## src/rtl/saturn_fetch.sv

```systemverilog
// saturn_fetch: instruction fetch unit for the Saturn core.
// Owns the program counter, prefetches nibbles from the memory bus into a
// small FIFO and presents them one at a time to the instruction decoder.
// Optional build macro SATURN_FETCH_STATS_EN adds stall/flush counters.
//
// Handshakes:
//   Decoder side: o_nib_valid is the "valid", i_inc_pc is the "ready". A
//   nibble is consumed only on a cycle where both are high; i_inc_pc with
//   o_nib_valid low has no effect. o_nibble/o_pc are stable while valid is
//   held and no consume occurs.
//   Bus side: o_bus_req is a level request with o_bus_addr held stable
//   until the cycle where i_bus_ack is high, which completes the read and
//   supplies i_bus_nibble. A PC load may drop o_bus_req without an ack.
module saturn_fetch #(
  parameter int          DEPTH    = 4,
  parameter logic [19:0] RESET_PC = 20'h00000
) (
  input  logic        i_clk,
  input  logic        i_reset_n,
  input  logic        i_halt,
  input  logic        i_inc_pc,
  input  logic        i_load_pc,
  input  logic [19:0] i_new_pc,
  output logic [19:0] o_pc,
  output logic [3:0]  o_nibble,
  output logic        o_nib_valid,
  output logic        o_bus_req,
  output logic [19:0] o_bus_addr,
  input  logic        i_bus_ack,
  input  logic [3:0]  i_bus_nibble
`ifdef SATURN_FETCH_STATS_EN
  ,
  output logic [31:0] o_stall_cnt,
  output logic [15:0] o_flush_cnt
`endif
);

  localparam int AW = $clog2(DEPTH);
  localparam int CW = AW + 1;
  localparam logic [CW-1:0] DEPTH_C = CW'(DEPTH);

  // pc is the address of the FIFO head, fa the next fetch address;
  // fa always equals pc + count (mod 2^20).
  logic [19:0]   pc;
  logic [19:0]   fa;
  logic [CW-1:0] count;
  logic [CW-1:0] count_next;
  logic [AW-1:0] rd_ptr;
  logic [AW-1:0] wr_ptr;
  logic [3:0]    mem [DEPTH];
  logic          bus_req;
  logic          push;
  logic          pop;
  logic          req_next;

  // Per-cycle push/pop decisions and next request level.
  always_comb begin
    push       = bus_req && i_bus_ack;
    pop        = o_nib_valid && i_inc_pc;
    count_next = count + CW'(push) - CW'(pop);
    req_next   = 1'b0;
    if (i_load_pc) begin
      req_next = 1'b0;
    end else if (bus_req && !i_bus_ack) begin
      // An outstanding read is held (even under halt) until acked.
      req_next = 1'b1;
    end else begin
      req_next = !i_halt && (count_next < DEPTH_C);
    end
  end

  // FIFO storage; contents are only meaningful below count, so no reset.
  always_ff @(posedge i_clk) begin
    if (push && !i_load_pc) begin
      mem[wr_ptr] <= i_bus_nibble;
    end
  end

  // PC, fetch address, FIFO pointers and bus request; a load wins over
  // any simultaneous ack or consume and discards the acked nibble.
  always_ff @(posedge i_clk or negedge i_reset_n) begin
    if (!i_reset_n) begin
      pc      <= RESET_PC;
      fa      <= RESET_PC;
      count   <= '0;
      rd_ptr  <= '0;
      wr_ptr  <= '0;
      bus_req <= 1'b0;
    end else if (i_load_pc) begin
      pc      <= i_new_pc;
      fa      <= i_new_pc;
      count   <= '0;
      rd_ptr  <= '0;
      wr_ptr  <= '0;
      bus_req <= 1'b0;
    end else begin
      if (push) begin
        wr_ptr <= wr_ptr + AW'(1);
        fa     <= fa + 20'd1;
      end
      if (pop) begin
        rd_ptr <= rd_ptr + AW'(1);
        pc     <= pc + 20'd1;
      end
      count   <= count_next;
      bus_req <= req_next;
    end
  end

  assign o_nib_valid = (count != '0) && !i_halt;
  assign o_nibble    = (count != '0) ? mem[rd_ptr] : 4'h0;
  assign o_pc        = pc;
  assign o_bus_req   = bus_req;
  assign o_bus_addr  = fa;

`ifdef SATURN_FETCH_STATS_EN
  logic [31:0] stall_cnt;
  logic [15:0] flush_cnt;

  // Saturating counters of empty-FIFO stall cycles and PC-load flushes.
  always_ff @(posedge i_clk or negedge i_reset_n) begin
    if (!i_reset_n) begin
      stall_cnt <= '0;
      flush_cnt <= '0;
    end else begin
      if (!i_halt && (count == '0) && (stall_cnt != '1)) begin
        stall_cnt <= stall_cnt + 32'd1;
      end
      if (i_load_pc && (flush_cnt != '1)) begin
        flush_cnt <= flush_cnt + 16'd1;
      end
    end
  end

  assign o_stall_cnt = stall_cnt;
  assign o_flush_cnt = flush_cnt;
`endif

endmodule

```

## config.mk

```make
export PLATFORM = asap7
export DESIGN_NAME = saturn_fetch
export DESIGN_NICKNAME = d
export VERILOG_FILES = /design/src/rtl/saturn_fetch.sv
export SDC_FILE = /design/constraint.sdc
export NUM_CORES = 1
export LEC_CHECK = 0
export ABC_AREA = 1
export BUFFER_PORTS_ARGS = -buffer_cell BUFx4_ASAP7_75t_R
export CAP_MARGIN = 10
export CORE_ASPECT_RATIO = 0.8
export CORE_MARGIN = 1
export CORE_UTILIZATION = 30
export CORNER = TC
export CTS_CLUSTER_DIAMETER = 5
export DETAILED_ROUTE_END_ITERATION = 8
export SYNTH_ARGS = -nofsm -noshare
export SYNTH_HDL_FRONTEND = slang
export SYNTH_SLANG_ARGS = --single-unit
```

## constraint.sdc

```tcl
# times in ps, capacitances in fF
create_clock -name i_clk -period 750 [get_ports i_clk]
set_clock_uncertainty 20 [all_clocks]
set_input_delay 112.5 -clock i_clk [delete_from_list [all_inputs] [get_ports i_clk]]
set_output_delay 112.5 -clock i_clk [all_outputs]
set_load 1 [all_outputs]
```

* Yosys cells after proc, flatten, opt, wreduce, memory -nomap -nowiden
Memory sizes are Yosys's and may differ from the RTL's.
Index checks and enable logic that the tools add are counted.
Widths: inputs -> output; s select.
** Storage, ports and cells
- Register bits after elaboration :: 48
- Bits in writable memories :: 16
- Input port bits :: 30
- Memories kept :: 1
** Operators by class
- $add $sub $neg :: 6
- Order comparisons :: 1
- Muxes and demuxes :: 14
- Reduce and logical (&&, ||, !) cells :: 12
** Memory list
- mem :: words 4, width 4, rd ports 1, clocked after Yosys merged registers in 0, write ports 1, RTL line 50 : logic [3:0] mem [DEPTH];
** Operators by type and width (count)
- $mux 20 :: 4
- $add 20x1->20 const B :: 2
- $mux 2 :: 4
- $logic_and 1x1->1 :: 6
- $add 2x1->2 const B :: 2
- $mux 1 :: 4
- $mux 4 :: 1
- $reduce_bool 2->1 :: 2
- $add 3x1->3 :: 1
- $logic_not 1->1 :: 3
- $lt 3x3->1 const B :: 1
- $mux 3 :: 1
- $reduce_bool 3->1 :: 1
- $sub 3x1->3 :: 1

* Longest topological paths before layout
Gate-level depths: netlist (run 1).
- Word-level depth :: 8
- Depth in mapped cells :: 11
- Mapped depth without buffers :: 10

* Least setup slack after synthesis (run 1)
No wires, ideal clock.
- Path type :: register to register
- Start :: register count[1]
- End :: register bus_req, in the netlist o_bus_req
- Library setup time :: 8.2 ps
- Data arrival time :: 328.8 ps
- Required time :: 721.8 ps
- Setup slack :: 393.0 ps
- Stages on the path, launching flop included :: 12
- Path buffers :: 1
- Cells stage by stage :: DFFASRHQNx1 -> AND3x1 -> BUFx6f -> NOR2x2 -> NAND2x2 -> NOR2x1 -> NOR2x1 -> NOR2x1 -> FAx1 -> XNOR2x2 -> AO21x1 -> AND2x2
** On the way
- Word-level cells in the longest chain between the ends :: 8
** RTL lines
- start: declaration :: RTL line 46 : logic [CW-1:0] count;
- start signal: assignment :: RTL line 105 : count <= count_next;
- $reduce_bool 3->1 :: RTL line 110 : assign o_nib_valid = (count != '0) && !i_halt;
- $logic_and 1x1->1 :: RTL line 110
- net o_nib_valid :: RTL line 26 : output logic o_nib_valid,
- $logic_and 1x1->1 :: RTL line 59 : pop = o_nib_valid && i_inc_pc;
- $sub 3x1->3 :: RTL line 60 : count_next = count + CW'(push) - CW'(pop);
- $lt 3x3->1 :: RTL line 68 : req_next = !i_halt && (count_next < DEPTH_C);
- $logic_and 1x1->1 :: RTL line 68
- $mux 1 :: RTL line 64 : end else if (bus_req && !i_bus_ack) begin
- $mux 1 :: RTL line 89 : end else if (i_load_pc) begin
- end signal: assignment :: RTL line 106 : bus_req <= req_next;
- end: declaration :: RTL line 51 : logic bus_req;
The timed path passes the listed nets, and every way through them passes these cells.
A chain may end at the register's enable or synchronous reset.

* Worst setup path in the final report (run 1)
- Start :: register rd_ptr[0]
- End :: output port o_nibble[1]
** On the way
- Word-level cells in the longest chain between the ends :: 2
** RTL lines
- start: declaration :: RTL line 48 : logic [AW-1:0] rd_ptr;
- start signal: assignment :: RTL line 102 : rd_ptr <= rd_ptr + AW'(1);
- $mem_v2 4x4
- $mux 4 :: RTL line 111 : assign o_nibble = (count != '0) ? mem[rd_ptr] : 4'h0;
- end: declaration :: RTL line 25 : output logic [3:0] o_nibble,
Every way passes these cells.

==> results of run 1 <==
worst max-delay path, delay by kind of cell (launching register included):
family	cells	cell delay (ps)
buffers and inverters	2	77
DFF	1	91
AOI/OAI and AO/OA	3	72
synthesized netlist by cell type (2+ instances only):
| master | number | area [um^2] |
|---|---|---|
| AND2x2 | 23 | 2.01 |
| AO21x2 | 6 | 0.612 |
| INVx1 | 56 | 2.45 |
| AOI21x1 | 16 | 1.87 |
| INVx3 | 2 | 0.146 |
| NOR2x1 | 52 | 4.55 |
| XNOR2x2 | 2 | 0.321 |
| BUFx3 | 2 | 0.175 |
| DFFASRHQNx1 | 48 | 18.2 |
| DFFHQNx1 | 16 | 4.67 |
| NAND2x2 | 2 | 0.292 |
| NOR2x2 | 2 | 0.292 |
| OA21x2 | 17 | 1.74 |
| NAND2x1 | 47 | 4.11 |
| INVx2 | 4 | 0.233 |
| OR3x1 | 6 | 0.525 |
| AO21x1 | 50 | 4.37 |
| AO221x1 | 4 | 0.583 |
| BUFx2 | 11 | 0.802 |
| NAND3x1 | 6 | 0.962 |
| OAI21x1 | 43 | 5.02 |
| XOR2x2 | 15 | 2.41 |
| AND3x1 | 13 | 1.14 |
power groups by stage:
| stage | combinational, mW | sequential (mW) | clock (mW) |
|---|---|---|---|
| after floorplan | 0.112 | 0.140 | 0 |
| after global placement | 0.146 | 0.145 | 0 |
| after detailed placement | 0.148 | 0.145 | 0 |
| after CTS | 0.148 | 0.143 | 0.0814 |
| after global routing | 0.155 | 0.145 | 0.0852 |
| final | 0.146 | 0.143 | 0.0802 |
flip-flops by register name (all words and copies together), names as in the netlist:
name,count
wr_ptr,2
o_bus_addr,20
mem,16
o_pc,20
o_bus_req,1
count,3
rd_ptr,2
cells by family (layout without fill, tap and decap cells):
group | Yosys count | in the layout | synth area share, %
adders and majority gates | 1 | 1 | 0.347
DFF | 64 | 64 | 38.8
buffers and inverters | 77 | 154 | 7.15
other | 1 | 48 | 0.0743
xor gates and xnor gates | 17 | 17 | 4.63
AOI/OAI and AO/OA | 138 | 138 | 24.6
and+or+nand+nor | 155 | 155 | 24.4
path summary, 6_finish.rpt:
| kind | slack (ps) | end | start | cells after the start |
|---|---|---|---|---|
| max in group asynchronous | 621 | count[2]$_DFF_PN0_ | i_reset_n | 1 |
| setup reg to reg | 352 | o_bus_req$_DFF_PN0_ | count[1]$_DFF_PN0_ | 10 |
| min in group i_clk | 53 | mem[0][1]$_DFFE_PP_ | mem[0][1]$_DFFE_PP_ | 2 |
| hold / removal | 42 | o_pc[7]$_DFFE_PN0P_ | i_reset_n | 1 |
| hold reg to reg | 53 | mem[0][1]$_DFFE_PP_ | mem[0][1]$_DFFE_PP_ | 2 |
| setup / recovery | 312 | o_nibble[1] | rd_ptr[0]$_DFFE_PN0P_ | 5 |
cell type report:
class / instances / area, um^2
multi-input combinational: 311 / 31.8
tie: 48 / 2.10
timing repair buffer: 76 / 7.74
tap: 92 / 2.68
inverter: 62 / 2.83
sequential: 64 / 22.9
fill: 969 / 122
clock inverter: 6 / 0.496
clock buffer: 10 / 1.36
layer usage:
layer | GRT usage, % | vias up | routed length (um) | part of all wire (%)
M5 | 2.47 | 0 | 55 | 4.1
M2 | 17.0 | 2422 | 577 | 43
M3 | 11.3 | 243 | 596 | 44
M7 | 0 | - | 0 | 0
M6 | 0 | 0 | 0 | 0
M4 | 1.92 | 59 | 118 | 8.8
M1 | - | 1650 | - | -
==> reports/qor.csv, run 1 <==
metric,value,unit
worstSkewPairLatency,64,ps
final_area,71.9,um^2
cts_tree,done,
die_w,17.7,um
rsz0062_at_grt,false,
clock_sinks,64,
fin_crit,438,ps
cts_root_buf,BUFx4,
wirelength,1.35,mm
synthCells,453,
area_growth,22.0,%
async_flop_share,75.0,%
fmaxAchievable,2.28,GHz
synth_cell_types,33,
dp_hpwl,1.05,mm
start_kind,flip-flop,
required,618,ps
share_comb_of_total_power,39.7,%
clock_path_buffers,2,
mostFrequentLayoutCells,"BUFx4 (84), INVx1 (56), NOR2x1 (52)",
dr_total_vias,4374,
drive_above_1_share,28.8,%
hold_slack,42.2,ps
ctsHoldBuffers,0,
io_pins,76,
route.detailed.drc,0,
cap_violations,0,
netlist_area,58.9,um^2
post_cts_resized,0,
synth.avg_cell_area,0.130,um^2
final_common_cell,BUFx4,
hold_path.class,in2async,
cts_buffers,9,
h-tree-depth,3,
initial_core_util,30.4,%
path_class,reg2out,
drt.antenna.violating_nets,0,
nets,603,
ir_drop,1150,uV
grt_pass1_wl,2.10,mm
seqPwrFrac,38.6,%
path_max_fanout,10,
critPathMaxStageDelay,91,ps
gr-total-overflow,0,
cts_setup_buffers,0,
fin_crit_sh,58.5,%
worst_slack,312,ps
finalHoldViolCount,0,
synth_seq_cells,64,
postPlaceCellArea,70.0,um^2
ys_seq_area_share,38.8,%
rows,46,
leakage,50.7,nW
gp_congestion,0.576,
clkPwrFrac,21.7,%
cellPowerDensity,5140,nW/um^2
firstDrtPassIters,4,
dpl_worst_slack,327,ps
switching_share,36.8,%
wire_per_inst,2.01,um
antennaDiodeCount,0,
core_area,194,um^2
io_buffers,75,
drtIter0Drc,153,
viasPerCell,6.54,
crit_path_frequent_cell,AO21x1,
synth-main-ff-cell,DFFASRHQNx1,
layout.cells.non_filler,669,
grt_pass1_vias,3951,
dpl.cell_count,653,
p_switching,136,uW
setup_tns,0,ps
total_power,369,uW
slowest_stage,DFFASRHQNx1,
p_int,233,uW
cp_data_arrival_time,306,ps
tightest_slew,150,ps
clkTransAtPathRegs,25,ps
die_h,14.5,um
ys_warn_count,1,
path_cells,INVx1 -> AO21x1 -> AO21x1 -> AOI21x1 -> BUFx4,
grt_max_degree,49,
endpoint_kind,output pin,
relSlewSlack,53.2,%
status,finished clean,
finalSetupViolCount,0,
fin_util,37.1,%
dieArea,257,um^2
drv_slew,0,
grt_usage,6.62,%
Power figures use the tool's default switching activity.
==> run 2, diff against run 1 <==
clock period = 419 ps   (was 750 ps; I/O delays follow)
==> reports/qor.csv, run 2 (synthesis results as in run 1) <==
metric,value,unit,change
rsz0062_at_grt,false,,unchanged
fmaxAchievable,2.53,GHz,
dr_total_vias,4385,,was 4374
grt_pass1_vias,4062,,was 3951
nets,609,,was 603
clock_sinks,64,,unchanged
firstDrtPassIters,3,,was 4
grt_pass1_wl,2.13,mm,was 2.10 mm
die_w,17.7,um,unchanged
fin_util,37.5,%,was 37.1%
rows,46,,unchanged
wl_m3,639,um,was 596 um
mostFrequentLayoutCells,"BUFx4 (84), INVx1 (56), NOR2x1 (52)",,unchanged
wl_m4,108,um,was 118 um
fin_crit_sh,94.2,%,
io_buffers,75,,unchanged
finalHoldViolCount,0,,unchanged
viasPerCell,6.50,,was 6.54
ff_latch_area,22.9,um^2,unchanged
dieArea,257,um^2,unchanged
dp_hpwl,1.06,mm,was 1.05 mm
drv_slew,0,,unchanged
status,finished clean,,unchanged
route.detailed.drc,0,,unchanged
required,336,ps,was 618 ps
endpoint_kind,output pin,,unchanged
die_h,14.5,um,unchanged
worst_slack,24.5,ps,was 312 ps
path_max_fanout,10,,unchanged
relSlewSlack,56.9,%,was 53.2%
drt.antenna.violating_nets,0,,unchanged
initial_core_util,30.4,%,unchanged
dpl_worst_slack,59.1,ps,was 327 ps
area_growth,23.3,%,was 22.0%
worstSkewPairLatency,64,ps,about the same
gp_congestion,0.569,,was 0.576
core_area,194,um^2,unchanged
cts_buffers,9,,unchanged
h-tree-depth,3,,unchanged
tightest_slew,138,ps,was 150 ps
cp_data_arrival_time,312,ps,was 306 ps
fillers,972,,was 969
io_pins,76,,unchanged
clock_path_buffers,2,,unchanged
drtIter0Drc,132,,was 153
gr-total-overflow,0,,unchanged
antennaDiodeCount,0,,unchanged
m2Wirelength,572,um,was 577 um
final_common_cell,BUFx4,,unchanged
drive_above_1_share,29.5,%,was 28.8%
cellPowerDensity,9410,nW/um^2,was 5140 nW/um^2
grt_max_degree,49,,unchanged
wire_per_inst,2.03,um,was 2.01 um
setup_tns,0,ps,unchanged
multi_input_area,31.8,um^2,unchanged
clkTransAtPathRegs,22,ps,was 25 ps
grt_usage,6.72,%,was 6.62%
ir_drop,1950,uV,was 1150 uV
start_kind,flip-flop,,unchanged
hold_path.class,in2reg,,was in2async
fin_crit,394,ps,
cts_tree,done,,unchanged
wirelength,1.37,mm,was 1.35 mm
leakage,51.9,nW,was 50.7 nW
finalSetupViolCount,0,,unchanged
path_class,reg2out,,unchanged
cts_root_buf,BUFx4,,unchanged
cap_violations,0,,unchanged
## run 2: worst paths after layout
path	start	endpoint	slack (ps)	cells after the start
max	rd_ptr[0]$_DFFE_PN0P_	o_nibble[0]	25	5
min	i_new_pc[13]	o_pc[13]$_DFFE_PN0P_	8	3
max reg2reg	count[1]$_DFF_PN0_	o_bus_req$_DFF_PN0_	58	10
min reg2reg	mem[0][1]$_DFFE_PP_	mem[0][1]$_DFFE_PP_	52	2
max in group asynchronous	i_reset_n	o_bus_addr[13]$_DFFE_PN0P_	325	2
min in group asynchronous	i_reset_n	o_pc[8]$_DFFE_PN0P_	11	2
## run 2: metrics by stage
step,power [mW],std cells,instance area (um^2),hold WS (ps)
floorplan,0.451,500,61.0,21.7
global placement,0.525,658,70.4,50.8
detailed placement,0.528,658,70.4,50.9
CTS,0.688,675,72.6,4.49
global route,0.708,675,72.6,3.23
finish,0.683,675,72.6,7.73
## run 2: cell type report
class                           count  share of cell area (%)
Tie cell                           48                    2.89
Clock inverter                      2                   0.241
Tap cell                           92                    3.69
Multi-Input combinational cell    311                    43.8
Sequential cell                    64                    31.5
Timing Repair Buffer               82                    11.4
Clock buffer                       14                    2.69
Inverter                           62                    3.89
## run 2: report_power, final
part / total (mW) / switching (mW) / internal, mW / leakage, nW
clock: 0.161 / 0.0700 / 0.0911 / 2.81
sequential: 0.254 / 0.0441 / 0.210 / 11.6
combinational: 0.268 / 0.126 / 0.142 / 37.5
total: 0.683 / 0.240 / 0.444 / 51.9
## run 2: critical path: stages, from the launching register on
cell,delay (ps)
DFFASRHQNx1,95
INVx1,53
AO21x1,35
AO21x1,25
AOI21x1,13
BUFx4,25
## run 2: repair_timing
| action | 4_1_cts | 5_1_grt |
|---|---|---|
| setup buffers | 0 | 0 |
| resized for setup | 0 | 0 |
| hold buffers | 1 | 0 |
| hold endpoints to repair | 6 | 0 |
## run 2: layer usage
| layer | vias up | GRT usage, % | part of all wire, % |
|---|---|---|---|
| M5 | 0 | 2.21 | 3.5 |
| M3 | 242 | 12.3 | 47 |
| M2 | 2430 | 16.2 | 42 |
| M6 | 0 | 0 | 0 |
| M4 | 51 | 2.28 | 7.9 |
| M1 | 1662 | - | - |
| M7 | - | 0 | 0 |
